==> config.mk <==
export PLATFORM = ihp-sg13g2
export DESIGN_NAME = pipe_credit_buffer
export DESIGN_NICKNAME = d
export VERILOG_FILES = /design/src/rtl/pipe_credit_buffer_pkg.sv /design/src/rtl/pipe_credit_buffer_fifo.sv /design/src/rtl/pipe_credit_buffer.sv
export SDC_FILE = /design/constraint.sdc
export NUM_CORES = 1
export LEC_CHECK = 0
export BUFFER_PORTS_ARGS = -buffer_cell sg13g2_buf_2
export CORE_MARGIN = 25
export CORE_UTILIZATION = 35
export DETAILED_ROUTE_END_ITERATION = 12
export GPL_ROUTABILITY_DRIVEN = 1
export PLACE_DENSITY = 0.64
export SLEW_MARGIN = 20
export SYNTH_ARGS = -nofsm -noshare
export SYNTH_HDL_FRONTEND = slang
export SYNTH_HIERARCHICAL = 1
export SYNTH_SLANG_ARGS = --single-unit
==> constraint.sdc <==
create_clock -name i_clk -period 1.6 [get_ports i_clk]
set_clock_uncertainty 0.1 [all_clocks]
set_input_delay 0.08 -clock i_clk [delete_from_list [all_inputs] [get_ports i_clk]]
set_output_delay 0.08 -clock i_clk [all_outputs]
set_load 0.005 [all_outputs]
==> src/rtl/pipe_credit_buffer_pkg.sv <==
// Shared defaults and helpers for the credit-gated elastic output stage.
package pipe_credit_buffer_pkg;

   localparam int PCB_BITS_DEF  = 16;
   localparam int PCB_DEPTH_DEF = 8;

   // Pointer width for a DEPTH-entry ring; never zero so DEPTH=1 still has a legal index.
   function automatic int ptr_w(input int depth);
      return (depth > 1) ? $clog2(depth) : 1;
   endfunction

endpackage

==> src/rtl/pipe_credit_buffer_fifo.sv <==
// Synchronous FIFO core: storage, wrapping pointers and occupancy for any DEPTH >= 1.
// The caller qualifies i_push/i_pop (no push when full without a pop, no pop when empty).
module sync_fifo_core
   import pipe_credit_buffer_pkg::*;
#(
   parameter  int BITS  = PCB_BITS_DEF,
   parameter  int DEPTH = PCB_DEPTH_DEF,
   localparam int CW    = $clog2(DEPTH + 1),
   localparam int PW    = ptr_w(DEPTH)
) (
   input  logic            i_clk,
   input  logic            i_rst_n,
   input  logic            i_push,
   input  logic [BITS-1:0] i_data,
   input  logic            i_pop,
   output logic [BITS-1:0] o_data,
   output logic [CW-1:0]   o_occ,
   output logic            o_full,
   output logic            o_empty
);

   logic [BITS-1:0] mem_q [DEPTH];
   logic [PW-1:0]   wr_ptr_q, wr_ptr_d;
   logic [PW-1:0]   rd_ptr_q, rd_ptr_d;
   logic [CW-1:0]   occ_q, occ_d;

   // Explicit wrap at DEPTH-1 so non-power-of-two depths never touch unused indices.
   function automatic logic [PW-1:0] ptr_next(input logic [PW-1:0] p);
      return (p == PW'(DEPTH - 1)) ? '0 : p + 1'b1;
   endfunction

   // Next-state for pointers and occupancy; simultaneous push and pop leaves occupancy alone.
   always_comb begin
      wr_ptr_d = wr_ptr_q;
      rd_ptr_d = rd_ptr_q;
      occ_d    = occ_q;
      if (i_push) wr_ptr_d = ptr_next(wr_ptr_q);
      if (i_pop)  rd_ptr_d = ptr_next(rd_ptr_q);
      case ({i_push, i_pop})
         2'b10:   occ_d = occ_q + CW'(1);
         2'b01:   occ_d = occ_q - CW'(1);
         default: occ_d = occ_q;
      endcase
   end

   // Control state register; storage below is deliberately left out of reset.
   always_ff @(posedge i_clk) begin
      if (!i_rst_n) begin
         wr_ptr_q <= '0;
         rd_ptr_q <= '0;
         occ_q    <= '0;
      end else begin
         wr_ptr_q <= wr_ptr_d;
         rd_ptr_q <= rd_ptr_d;
         occ_q    <= occ_d;
      end
   end

   // Storage write.
   always_ff @(posedge i_clk) begin
      if (i_push) mem_q[wr_ptr_q] <= i_data;
   end

   assign o_data  = mem_q[rd_ptr_q];
   assign o_occ   = occ_q;
   assign o_full  = (occ_q == CW'(DEPTH));
   assign o_empty = (occ_q == '0);

endmodule

==> src/rtl/pipe_credit_buffer.sv <==
// Credit-gated elastic stage behind a non-stalling pipeline: an issue is allowed only
// when the words already buffered plus those still in flight leave a free FIFO slot.
module pipe_credit_buffer
   import pipe_credit_buffer_pkg::*;
#(
   parameter  int BITS  = PCB_BITS_DEF,
   parameter  int DEPTH = PCB_DEPTH_DEF,
   localparam int CW    = $clog2(DEPTH + 1)
) (
   input  logic            i_clk,
   input  logic            i_rst_n,
   input  logic            i_in_valid,
   output logic            o_in_ready,
   output logic            o_issue,
   input  logic            i_pipe_valid,
   input  logic [BITS-1:0] i_pipe_data,
   output logic            o_out_valid,
   output logic [BITS-1:0] o_out_data,
   input  logic            i_out_ready,
   output logic [CW-1:0]   o_occ,
   output logic            o_err
);

   logic [CW-1:0] inflight_q, inflight_d;
   logic          err_q, err_d;
   logic [CW-1:0] occ;
   logic [CW:0]   credit_used;
   logic          full, empty, pop, push, ret, spurious, overflow;

   // Credit check uses registered counts only, so a pop frees its credit one cycle later.
   assign credit_used = {1'b0, occ} + {1'b0, inflight_q};
   assign o_in_ready  = (credit_used < (CW+1)'(DEPTH));
   assign o_issue     = i_in_valid & o_in_ready;

   assign o_out_valid = ~empty;
   assign pop         = o_out_valid & i_out_ready;

   // A return with nothing in flight is dropped; a return into a full FIFO without a pop
   // still consumes its credit but the word is lost.
   assign spurious    = i_pipe_valid & (inflight_q == '0);
   assign ret         = i_pipe_valid & ~spurious;
   assign overflow    = ret & full & ~pop;
   assign push        = ret & ~overflow;

   sync_fifo_core #(
      .BITS  (BITS),
      .DEPTH (DEPTH)
   ) u_fifo (
      .i_clk   (i_clk),
      .i_rst_n (i_rst_n),
      .i_push  (push),
      .i_data  (i_pipe_data),
      .i_pop   (pop),
      .o_data  (o_out_data),
      .o_occ   (occ),
      .o_full  (full),
      .o_empty (empty)
   );

   // In-flight count and sticky error next-state.
   always_comb begin
      inflight_d = inflight_q;
      err_d      = err_q | spurious | overflow;
      case ({o_issue, ret})
         2'b10:   inflight_d = inflight_q + CW'(1);
         2'b01:   inflight_d = inflight_q - CW'(1);
         default: inflight_d = inflight_q;
      endcase
   end

   // Control registers; reset forgets every outstanding credit.
   always_ff @(posedge i_clk) begin
      if (!i_rst_n) begin
         inflight_q <= '0;
         err_q      <= 1'b0;
      end else begin
         inflight_q <= inflight_d;
         err_q      <= err_d;
      end
   end

   assign o_occ = occ;
   assign o_err = err_q;

endmodule

After elaboration in Yosys (flattened, before gate mapping):

Memories as Yosys holds them, arrays and structs flattened. A register that Yosys moved wholly into a read port is not among the register bits.
Index checks and enable logic that the tools add are counted.

* output and inout bits: 24
* memory bits (writable): 128
* register bits after elaboration: 15
* memories kept: 1
* input port bits: 21

* magnitude comparators: 1
* equality and inequality tests: 7
* reductions and logical operators: 4
* bitwise logic cells: 13
* mux-type cells: 8
* add/subtract/negate cells: 7

Memories
* u_fifo.mem_q: depth 8, width 16, read ports 1, clocked after Yosys merged registers in 1, write ports 1, RTL line pipe_credit_buffer_fifo.sv:22 `logic [BITS-1:0] mem_q [DEPTH];`

Operators with widths (number)
* one-hot mux 4 bit (2 select lines): 2
* two-way mux 3 bit: 4
* adder 4 x 1 -> 4 bit (second input constant): 2
* zero test 4 bit: 2
* subtractor 4 x 1 -> 4 bit (second input constant): 2
* bitwise AND 1 bit: 7
* adder 3 x 1 -> 3 bit (second input constant): 2
* equality test 3 bit (second input constant): 2
* adder 4 x 4 -> 5 bit: 1
* < comparator 5 x 4 -> 1 bit (second input constant): 1
* equality test 2 x 1 -> 1 bit (second input constant): 2
* equality test 2 bit (second input constant): 2
* equality test 4 bit (second input constant): 1
* NOT 1 bit: 4
* nonzero test 2 bit: 2
* two-way mux 1 bit: 2
* OR 1 bit: 2

Logic depth before layout (Yosys ltp):

Gate-level depths: netlist of run 1.

* depth after elaboration: 10
* gate-level depth with buffers: 12
* gate-level depth less buffers: 10

Cells and area by module:

The synthesis of run 1 kept the hierarchy.

Modules (own cells, without submodules)
* sync_fifo_core: times used 1, cells each 418, sequential area each 6907.4 um2, area each 12083.9 um2
* pipe_credit_buffer: times used 1, cells each 57, sequential area each 244.9 um2, area each 774.7 um2

Worst setup path before layout of run 1:

No wires, ideal clock.

* kind: flip-flop to flip-flop
* from: register u_fifo.occ_q[1] (netlist: u_fifo/o_occ[1])
* to: memory u_fifo/mem_q[4][10] (netlist bit)
* period minus slack after synthesis: 1575 ps
* setup time: 122 ps
* stages on the path, launching flop included: 13
* setup slack: 25 ps
* buffers on the path: 3
* data required time: 1378 ps
* data arrival time: 1353 ps
* path through: dfrbpq_1 > nor3_1 > nor2b_1 > inv_1 > nand2_1 > a21oi_1 > and2_1 > buf_16 > nand2_2 > nand2b_1 > buf_4 > buf_16 > mux2_1

* word-level cells in the longest chain between the ends: 9
* elaborated cells between the ends (all ways): 11
* classes of those cells: eq/ne: 1; mux: 2; bitwise: 7; reduce/logical: 1

RTL lines
* start, declared: RTL line pipe_credit_buffer_fifo.sv:25 `logic [CW-1:0] occ_q, occ_d;`
* start signal, assigned: RTL line pipe_credit_buffer_fifo.sv:51 `occ_q <= '0;`
* start signal, assigned: RTL line pipe_credit_buffer_fifo.sv:55 `occ_q <= occ_d;`
* zero test 4 bit: RTL line pipe_credit_buffer_fifo.sv:67 `assign o_empty = (occ_q == '0);`
* via empty: RTL line pipe_credit_buffer.sv:28 `logic full, empty, pop, push, ret, spurious, overflow;`
* NOT 1 bit: RTL line pipe_credit_buffer.sv:35 `assign o_out_valid = ~empty;`
* via o_out_valid: RTL line pipe_credit_buffer.sv:17 `output logic o_out_valid,`
* bitwise AND 1 bit: RTL line pipe_credit_buffer.sv:36 `assign pop = o_out_valid & i_out_ready;`
* NOT 1 bit: RTL line pipe_credit_buffer.sv:42 `assign overflow = ret & full & ~pop;`
* bitwise AND 1 bit: RTL line pipe_credit_buffer.sv:42
* NOT 1 bit: RTL line pipe_credit_buffer.sv:43 `assign push = ret & ~overflow;`
* bitwise AND 1 bit: RTL line pipe_credit_buffer.sv:43
* via push: RTL line pipe_credit_buffer.sv:28
* two-way mux 1 bit: RTL line pipe_credit_buffer_fifo.sv:61 `if (i_push) mem_q[wr_ptr_q] <= i_data;`
* two-way mux 1 bit (not written as such): RTL line pipe_credit_buffer_fifo.sv:61
* end, declared: RTL line pipe_credit_buffer_fifo.sv:22

The timed path passes the listed nets, and every way through them passes these cells.

==> results of run 1 <==
## worst reg2reg max path, stage by stage, from the launching register on
cell,delay [ns]
dfrbpq_1,0.19
nor3_2,0.04
nor2b_1,0.07
inv_1,0.04
nand2_1,0.07
a21oi_1,0.10
and2_2,0.16
nand2_2,0.09
nor2_2,0.18
buf_8,0.15
mux2_1,0.16
## sequential cells by signal, indices dropped and copies added, names as in the netlist, named ones only
| register | flops |
|---|---|
| inflight_q | 4 |
| o_err | 1 |
| u_fifo/mem_q | 128 |
| u_fifo/o_occ | 4 |
| u_fifo/rd_ptr_q | 3 |
| u_fifo/wr_ptr_q | 3 |
## metal layers
| layer | vias to the layer above | wire length [um] | part of all wire (%) | GRT usage [%] |
|---|---|---|---|---|
| Metal5 | - | 0 | 0 | 0 |
| Metal4 | 0 | 139 | 0.64 | 0 |
| Metal3 | 26 | 9530 | 44 | 8.24 |
| Metal2 | 1939 | 12000 | 55 | 12.5 |
| Metal1 | 2233 | - | - | - |
## worst max path at each step
stage | end | cells past startpoint | slack, ns | start
after floorplan | u_fifo/mem_q[4][10] | 12 | 0.02 | u_fifo/o_occ[1]
after global placement | u_fifo/mem_q[7][12] | 9 | 0.03 | u_fifo/o_occ[1]
after detailed placement | u_fifo/o_occ[2] | 11 | 0.01 | u_fifo/o_occ[2]
after CTS | o_out_data[5] | 4 | 0.006 | flip-flop
after global routing | o_out_data[15] | 4 | -0.03 | flip-flop
final | o_out_data[15] | 4 | 0.05 | flip-flop
## metrics by stage
stage,util [%],total power [mW],setup slack (ns)
2_1_floorplan,-,7.58,0.0247
3_3_place_gp,38.7,8.26,0.0263
3_5_place_dp,38.7,8.31,0.0138
4_1_cts,43.9,12.7,0.00640
5_1_grt,44.3,13.1,-0.0284
6_report,44.3,12.6,0.0467
## power by group through the flow
| stage | Sequential [mW] | Clock (mW) | Combinational (mW) |
|---|---|---|---|
| final | 6.09 | 4.28 | 2.21 |
| after global routing | 6.15 | 4.52 | 2.43 |
| after floorplan | 6.04 | 0 | 1.54 |
| after CTS | 6.10 | 4.33 | 2.23 |
| after detailed placement | 6.14 | 0 | 2.17 |
| after global placement | 6.11 | 0 | 2.15 |
## layout make-up
cell class	count	area share (%)
multi-input cells	270	30.2
tie cells	146	6.62
clock buffers	49	9.40
repair buffers	115	8.31
flip-flops and latches	146	44.7
inverters	8	0.272
clock inverters	14	0.476
## what timing repair did
item,CTS,global route
pin swaps,0,3
setup buffers,0,7
endpoints found under the hold margin,135,0
hold buffers,19,0
resized for setup,1,16
setup endpoints to repair,1,118
## cell families (layout without fill, tap and decap cells)
| logic type | count (synthesis) | after routing |
|---|---|---|
| flops | 146 | 146 |
| buf+inv | 57 | 186 |
| simple gates | 69 | 69 |
| other cells | 2 | 146 |
| mux | 179 | 179 |
| xor+xnor | 11 | 11 |
| compound gates | 11 | 11 |
## cells in the final DEF, fill, tap and decap left out, types with 5 or more instances in the layout
cell,count
nor2_1,10
nor2_2,5
buf_1,24
buf_16,16
mux4_1,32
dlygate4sd3_1,19
mux2_1,147
buf_8,44
nand2_1,7
tiehi,146
and2_1,13
nand3_1,6
buf_4,6
inv_1,22
xnor2_1,7
buf_2,55
dfrbpq_1,146
==> summary.md, run 1 <==
| Metric | Value |
|---|---|
| Worst r2r src | u_fifo/o_occ[2] |
| Clock power share | ~34% |
| Core Region | ~36000 um^2 |
| DP Wirelength | roughly 15000 um |
| Status | finished, violations left |
| CTS Buf Count | 49 |
| TritonCTS Sinks | 146 |
| Largest net degree at the start of global routing | 17 |
| Actual slew at the worst max-slew pin | roughly 0.32 ns |
| Violated checks | fanout limit |
| Final Setup Violations | 0 |
| Share of layout cells above drive strength 1 | 18.4% |
| RD Place Congestion | 0.495 |
| CTS tree | built |
| Antenna cells | 0 |
| Crit-path slowest cell | dfrbpq_1 |
| Most frequent cell after synthesis | mux2_1 |
| P_leak | between 1000 and 1500 nW |
| RSZ-0062 raised after global routing | true |
| Simple-gate share of the synthesized area | ~5.0% |
| Max Cap Viol | 0 |
| Clk buf depth | 3 |
| Final cell count without fillers | approximately 750 |
| Post-route cell area | 16000 um^2 |
| Hold Startpoint | i_out_ready |
| Sw power | approximately 2.4 mW |
| Flops & latches, synth | approximately 150 |
| WL final | 21700 um |
| VDD IR max | roughly 0.007 V |
| Synth Flop Type | dfrbpq_1 |
| Most frequent cells after synthesis | mux2_1, dfrbpq_1, mux4_1, buf_1, buf_8 |
| Global-route wire length before repair | approximately 34000 um |
| P per Cell Area | 786 nW/um^2 |
| Total track usage | under 10% |
| Slowest stage delay, CP | approximately 0.28 ns |
| Final min period | roughly 1.6 ns |
| Skew-Pair Late Insertion Delay | between 0.3 and 0.4 ns |
| Ys Warns | 4 |
| Path type of the worst setup path | flip-flop to output port |
| Area fraction of the dominant cell type after synthesis | a little under three fifths |
| Setup_tns | 0 ns |
| Hold Path Class | input pin to flip-flop |
| Initial Utilization | a little over a third |
| Yosys top cell by area | dfrbpq_1 |
| Cell count after synthesis | ~480 |
| Mapped Area | approximately 13000 um^2 |
| XOR/XNOR Fraction of Synth Area | approximately 1.2% |
| GR Overflow Total | 0 |
| Max Slew Vio Count | 0 |
| Placed Cells | 659 |
| CTS H-tree depth | 5 |
| Avg WL per Cell | ~29 um |
| Post-place instance area | 14000 um^2 |
| Total die area | 58400 um^2 |
| Switching Share | 19.2% |
| Worst Hold Depth | 5 |
| Reg2reg end | u_fifo/mem_q[5][10] |
| CP cell instances | buf_4 > mux4_1 > mux2_1 > buf_2 |
| Hold Path End | o_err |
| Area growth syn-to-layout | 24.5% |
| Seq/Total Area, Yosys | a little under three fifths |
| Sequential power share | 48.4% |
| TritonRoute pass-1 iters | 4 |
| Max-slew headroom | between 80% and 90% |
| # IOs | 45 |
| Post-DR vias/cell | between 5 and 6 |
| Worst hold margin | around 0.027 ns |
| Die W | about 240 um |
| Yosys cell types | 33 |
| CTS clk-pin slew, worst paths | approximately 0.03 ns |
| Final hold vios | 0 |
| CP startpoint kind | flip-flop |
| Max-fanout violation count | 1 |
| Proportion of synthesized area in mux cells | ~30% |
| Vias | between 4000 and 5000 |
| Antenna violations before repair | 0 |
| Ranking of synthesized cells by area | dfrbpq_1, mux2_1, mux4_1 |
| Gate power share | between 10% and 20% |
| Initial DRC count | around 240 |
| Fmax | 644 MHz |
| Internal power | 10.2 mW |
| Port Buffers | 44 |
| Num tapcells | 0 |
| CP Data Arrival Time | approximately 1.4 ns |
| CP bufs+invs | 2 |
| Area of the multi-input gates | about 4800 um^2 |
| Vias in the first global route | 4754 |
| Cell family with most CP delay | multiplexers |
| CP max FO | 7 |
| Register-to-register setup slack | ~0.13 ns |
| Root Buffer | buf_8 |
| Final #Nets | roughly 760 |
| Combinational family with the most area after synthesis | multiplexers |
| Period utilization | just under 100% |
| Fillers | just over 2000 |
| Endpoint class of the critical path | output port |
| Post-synthesis compound-gate area fraction | 0.917% |
| Register area | slightly above 7000 um^2 |
| DRC violations left | 0 |
| Antenna-violating nets left | 0 |
| Worst Path Required | around 1.4 ns |
| Rows | 50 |
| R2R cell count | 10 |
| Post-Syn Area per Cell | about 27 um^2 |
| Die Y | between 200 and 250 um |
(Power assumes the default switching activity.)
==> run 2, diff against run 1 <==
--- a/config.mk
+++ b/config.mk
@@ -7,10 +7,10 @@
 export LEC_CHECK = 0
 export BUFFER_PORTS_ARGS = -buffer_cell sg13g2_buf_2
 export CORE_MARGIN = 25
-export CORE_UTILIZATION = 35
+export CORE_UTILIZATION = 54
 export DETAILED_ROUTE_END_ITERATION = 12
 export GPL_ROUTABILITY_DRIVEN = 1
-export PLACE_DENSITY = 0.64
+export PLACE_DENSITY = 0.88
 export SLEW_MARGIN = 20
 export SYNTH_ARGS = -nofsm -noshare
 export SYNTH_HDL_FRONTEND = slang
==> run 2 against run 1 <==
The flow still finishes with violations (fanout limit). Setup slack improved by 0.035 ns. Utilization rose by 24 points. Global-route usage rose by 2.3 points. Register-to-register slack got worse by 0.05 ns. Clock power barely moved. Maximum frequency rose by 2.3%. Final area fell by 0.35%. Via count rose by 5.1%. Critical path depth rose by 5. Combinational power fell by 2%. Sequential power barely moved.
==> summary.md, run 2 (same netlist as run 1, synthesis figures left out) <==
| Metric | Value |
|---|---|
| Status | finished, violations left (unchanged) |
| Violated checks | fanout limit (unchanged) |
| TritonCTS Sinks | 146 (unchanged) |
| Gr busiest metal | Metal2 (unchanged) |
| P_leak | 592 nW (was 1380 nW) |
| TritonRoute pass-1 iters | 4 (unchanged) |
| Final hold vios | 0 (unchanged) |
| Final cell count without fillers | 749 (was 748) |
| WL final | 23000 um (was 21700 um) |
| GR Layer Usage Metal3 | 10.5% (was 8.24%) |
| Core Util, Final | 68.7% (was 44.3%) |
| Share of layout cells above drive strength 1 | 18.3% (was 18.4%) |
| DP Wirelength | 14900 um (was 15400 um) |
| Period utilization | 94.9% (was 97.1%) |
| Num tapcells | 0 (unchanged) |
| Global-route wire length before repair | 35200 um (was 33800 um) |
| Actual slew at the worst max-slew pin | 0.332 ns (was 0.320 ns) |
| Most frequent cells in the layout | mux2_1, tiehi, dfrbpq_1 (was mux2_1, dfrbpq_1, tiehi) |
| DRC violations left | 0 (unchanged) |
| Post-DR vias/cell | 5.89 (was 5.61) |
| CTS clk-pin slew, worst paths | 0.03 ns (about the same) |
| Metal2 Track Usage GR | 20.0% (was 12.5%) |
| Max-slew headroom | 86.8% (was 87.2%) |
| Hold Path Class | input pin to flip-flop (unchanged) |
| Max-fanout violation count | 1 (unchanged) |
| CP Data Arrival Time | 1.66 ns (was 1.37 ns) |
| Path type of the worst setup path | flip-flop to flip-flop (was flip-flop to output port) |
| Core Region | 23200 um^2 (was 36100 um^2) |
| Antenna-violating nets left | 0 (unchanged) |
| RD Place Congestion | 0.504 (was 0.495) |
| Area growth syn-to-layout | 24.0% (was 24.5%) |
| Placed Cells | 658 (was 659) |
| Final #Nets | 758 (was 757) |
| Worst Path Required | 1.74 ns (was 1.42 ns) |
| CTS H-tree depth | 5 (unchanged) |
| CP max FO | 7 (unchanged) |
| Rows | 40 (was 50) |
| Die W | 204 um (was 242 um) |
| Vias | 4412 (was 4198) |
| Die Y | 204 um (was 242 um) |
| Port Buffers | 44 (unchanged) |
| Commonest non-fill, non-tap cell in the layout | mux2_1 (unchanged) |
| Vias in the first global route | 4759 (was 4754) |
| Final Setup Violations | 0 (unchanged) |
| Largest net degree at the start of global routing | 17 (unchanged) |
| Total track usage | 7.41% (was 5.07%) |
| Setup WS post-layout | 0.0813 ns (was 0.0467 ns) |
| Skew-Pair Late Insertion Delay | 0.37 ns (about the same) |
| Clk buf depth | 3 (unchanged) |
| CTS Buf Count | 49 (unchanged) |
| GR Layer Usage Metal4 | 0.263% (was 0%) |
| Fmax | 658 MHz (was 644 MHz) |
| Post-place instance area | 13900 um^2 (was 14000 um^2) |
| Initial DRC count | 234 (was 236) |
| Max Cap Viol | 0 (unchanged) |
| Antenna violations before repair | 0 (unchanged) |
| Largest Register | u_fifo/mem_q (unchanged) |
| P per Cell Area | 789 nW/um^2 (was 786 nW/um^2) |
| VDD IR max | 0.00484 V (was 0.00694 V) |
| CTS tree | built (unchanged) |
| Initial Utilization | 55.4% (was 35.6%) |
| Worst hold margin | 0.0386 ns (was 0.0273 ns) |
| Antenna cells | 0 (unchanged) |
| Root Buffer | buf_8 (unchanged) |
| Total die area | 41700 um^2 (was 58400 um^2) |
| GR Overflow Total | 0 (unchanged) |
| Fillers | 934 (was 2031) |
| Endpoint class of the critical path | flip-flop (was output port) |
| Final min period | 1.52 ns (was 1.55 ns) |
| Max reg flops | 128 (unchanged) |
| Avg WL per Cell | 30.8 um (was 29.0 um) |
| Max Slew Vio Count | 0 (unchanged) |
| Post-route cell area | 15900 um^2 (was 16000 um^2) |
| # IOs | 45 (unchanged) |
| CP startpoint kind | flip-flop (unchanged) |
| Pre-CTS worst setup slack | 0.0113 ns (was 0.0138 ns) |
run 2: where the power goes:
| part | internal (mW) | switching, mW |
|---|---|---|
| clock network | 2.99 | 1.31 |
| registers | 5.84 | 0.281 |
| logic | 1.29 | 0.877 |
run 2: path summary, 6_finish.rpt:
check                            from  slack (ns)  depth (start not counted)             endpoint
setup / recovery      u_fifo/o_occ[1]        0.08                          9   u_fifo/mem_q[7][3]
setup reg to reg      u_fifo/o_occ[1]        0.08                          9   u_fifo/mem_q[7][3]
hold / removal            i_out_ready        0.04                          5      u_fifo/o_occ[0]
hold reg to reg   u_fifo/mem_q[5][11]        0.22                          1  u_fifo/mem_q[5][11]
run 2: metrics by stage:
stage | TNS [ns] | total power [mW]
final | 0 | 12.6
after global routing | -0.000524 | 13.0
after CTS | -0.00141 | 12.6
after detailed placement | 0 | 8.23
after global placement | 0 | 8.14
after floorplan | 0 | 7.58
run 2: routing by layer:
metal	wire length, um	part of all wire, %
Metal2	13100	57
Metal5	0	0
Metal3	9080	39
Metal4	889	3.9
run 2: timing repair:
action,CTS,global route
setup buffers,1,7
endpoints found under the setup margin,22,132
resized for setup,6,12
endpoints found under the hold margin,135,8
hold buffers,19,1
pin swaps,0,4
run 2: critical path: stages, from the launching register on:
cell and delay [ns]:
dfrbpq_1 0.19, nor3_2 0.05, nor2b_1 0.07, inv_1 0.06, nand2_2 0.07, a21oi_2 0.08, and2_2 0.15, nand4_1 0.21
buf_2 0.22, mux2_1 0.18
run 2: layout make-up:
type                    instances  area [um^2]  share of cell area (%)
clock inverters                14         76.2                   0.478
clock buffers                  49         1500                    9.43
flip-flops and latches        146         7150                    44.9
repair buffers                116         1270                    7.99
inverters                       8         43.5                   0.273
multi-input cells             270         4840                    30.3
tie cells                     146         1060                    6.64
==> run 3, diff against run 2 <==
--- a/config.mk
+++ b/config.mk
@@ -11,6 +11,7 @@
 export DETAILED_ROUTE_END_ITERATION = 12
 export GPL_ROUTABILITY_DRIVEN = 1
 export PLACE_DENSITY = 0.88
+export RECOVER_POWER = 50
 export SLEW_MARGIN = 20
 export SYNTH_ARGS = -nofsm -noshare
 export SYNTH_HDL_FRONTEND = slang
==> run 3 against run 2 <==
The flow still finishes with violations (fanout limit). Combinational power about the same. Register-to-register slack about the same. Die area unchanged. Global-route usage unchanged. Utilization hardly changed. Power is essentially flat. Cell count did not move. Worst hold slack is essentially flat. Flip-flop and latch count is the same. Sequential share of layout area is essentially flat. Sequential power hardly changed. Critical endpoint unchanged. Largest cell class unchanged. Largest power group unchanged.
==> summary.md, run 3 (same netlist as run 1, synthesis figures left out) <==
| Metric | Value |
|---|---|
| Area growth syn-to-layout | 24.0% (about the same) |
| Post-DR vias/cell | 5.89 (about the same) |
| Antenna cells | 0 (unchanged) |
| Actual slew at the worst max-slew pin | 0.330 ns (was 0.332 ns) |
| Initial Utilization | 55.4% (unchanged) |
| Max Slew Vio Count | 0 (unchanged) |
| Top layer in use | Metal4 (unchanged) |
| DP Wirelength | 14900 um (unchanged) |
| Antenna-violating nets left | 0 (unchanged) |
| Largest net degree at the start of global routing | 17 (unchanged) |
| Global-route wire length before repair | 35200 um (unchanged) |
| Die W | 204 um (unchanged) |
| CTS clk-pin slew, worst paths | 0.03 ns (about the same) |
| Endpoint class of the critical path | flip-flop (unchanged) |
| Status | finished, violations left (unchanged) |
| Total die area | 41700 um^2 (unchanged) |
| Core Util, Final | 68.6% (was 68.7%) |
| Clk buf depth | 3 (unchanged) |
| Root Buffer | buf_8 (unchanged) |
| P per Cell Area | 789 nW/um^2 (about the same) |
| Max reg flops | 128 (unchanged) |
| Final Setup Violations | 0 (unchanged) |
| # IOs | 45 (unchanged) |
| Skew-Pair Late Insertion Delay | 0.37 ns (about the same) |
| Rows | 40 (unchanged) |
| Initial DRC count | 281 (was 234) |
| Final #Nets | 758 (unchanged) |
| RD Place Congestion | 0.504 (unchanged) |
| Sw power | 2.46 mW (about the same) |
| Overall Power | 12.6 mW (about the same) |
| Switching Share | 19.6% (about the same) |
| Die Y | 204 um (unchanged) |
| Max Cap Viol | 0 (unchanged) |
| VDD IR max | 0.00474 V (was 0.00484 V) |
| CTS Buf Count | 49 (unchanged) |
| GR Overflow Total | 0 (unchanged) |
| TritonRoute pass-1 iters | 4 (unchanged) |
| Port Buffers | 44 (unchanged) |
| Avg WL per Cell | 30.8 um (about the same) |
| TritonCTS Sinks | 146 (unchanged) |
| DRC violations left | 0 (unchanged) |
| Core Region | 23200 um^2 (unchanged) |
| Final min period | 1.51 ns (was 1.52 ns) |
| Final hold vios | 0 (unchanged) |
| P_leak | 592 nW (about the same) |
| Antenna violations before repair | 0 (unchanged) |
| Total track usage | 7.41% (unchanged) |
| Pre-CTS worst setup slack | 0.0113 ns (unchanged) |
| CTS H-tree depth | 5 (unchanged) |
| DR WL Metal3 | 9080 um (about the same) |
| Internal power | 10.1 mW (about the same) |
| Path type of the worst setup path | flip-flop to flip-flop (unchanged) |
| CP Data Arrival Time | 1.65 ns (was 1.66 ns) |
| Max-fanout violation count | 1 (unchanged) |
| Vias | 4408 (was 4412) |
| Gate power share | 17.1% (was 17.2%) |
| Metal4 wire len | 879 um (was 889 um) |
| Worst hold margin | 0.0386 ns (about the same) |
| Share of layout cells above drive strength 1 | 17.6% (was 18.3%) |
| Vias in the first global route | 4759 (unchanged) |
| Clock power share | 34.2% (was 34.1%) |
| Largest Register | u_fifo/mem_q (unchanged) |
| Final cell count without fillers | 749 (unchanged) |
| Hold Path Class | input pin to flip-flop (unchanged) |
| CP startpoint kind | flip-flop (unchanged) |
| Max-slew headroom | 86.8% (about the same) |
| CP max FO | 7 (unchanged) |
| Period utilization | 94.6% (was 94.9%) |
| WL final | 23000 um (about the same) |
| Sequential power share | 48.7% (was 48.6%) |
| Num tapcells | 0 (unchanged) |
| Fmax | 661 MHz (was 658 MHz) |
| CTS tree | built (unchanged) |
| Commonest non-fill, non-tap cell in the layout | mux2_1 (unchanged) |
| Setup WS post-layout | 0.0864 ns (was 0.0813 ns) |
| Placed Cells | 658 (unchanged) |
| Violated checks | fanout limit (unchanged) |
| Worst Path Required | 1.74 ns (about the same) |
| Metal2 Wirelength | 13100 um (about the same) |
| Most frequent cells in the layout | mux2_1, tiehi, dfrbpq_1 (unchanged) |
[run 3: cell types whose count changed in the layout (fill, tap and decap cells not counted)]
cell | previous run | this run
buf_1 | 26 | 31
buf_2 | 59 | 54
[run 3: power groups by stage]
stage          logic [mW]  registers [mW]  clock network (mW)
2_1_floorplan        1.54            6.04                   0
3_3_place_gp         2.03            6.11                   0
3_5_place_dp         2.09            6.14                   0
4_1_cts              2.16            6.11                4.32
5_1_grt              2.36            6.16                4.51
6_report             2.16            6.12                4.30
[run 3: path summary, 6_finish.rpt]
kind / slack (ns) / to / start / cells past startpoint
worst max-delay path: 0.09 / u_fifo/mem_q[7][3] / u_fifo/o_occ[1] / 9
worst min-delay path: 0.04 / u_fifo/o_occ[0] / i_out_ready / 5
worst max register to register: 0.09 / u_fifo/mem_q[7][3] / u_fifo/o_occ[1] / 9
worst min register to register: 0.22 / u_fifo/mem_q[5][11] / u_fifo/mem_q[5][11] / 1
[run 3: final cells by class]
class	instances	area, um^2
fill	935	7280
sequential	146	7150
multi-input combinational	270	4840
clock buffer	49	1500
timing repair buffer	116	1260
tie	146	1060
clock inverter	14	76.2
inverter	8	43.5
[run 3: stage by stage]
stage	cell area [um^2]	TNS, ns
after global placement	13900	0
final	15900	0
after global routing	15900	-0.000523
after CTS	15800	-0.00141
after floorplan	13900	0
after detailed placement	13900	0
[run 3: repair_timing]
item                                    CTS  global route
endpoints found under the setup margin   22           132
pin swaps                                 0             4
setup buffers                             1             7
hold buffers                             19             1
endpoints found under the hold margin   135             8
gates cloned                              0             0
gates resized for setup                   6            12
[run 3: metal layers]
| metal | up-vias | global-route usage, % |
|---|---|---|
| Metal5 | - | 0 |
| Metal4 | 0 | 0.263 |
| Metal3 | 101 | 10.5 |
| Metal2 | 2075 | 20.0 |
| Metal1 | 2232 | - |
[run 3: critical path: stages, from the launching register on]
cell and delay, ns:
dfrbpq_1 0.19, nor3_2 0.05, nor2b_1 0.07, inv_1 0.06, nand2_2 0.07, a21oi_2 0.08
and2_2 0.15, nand4_1 0.21, buf_2 0.22, mux2_1 0.18
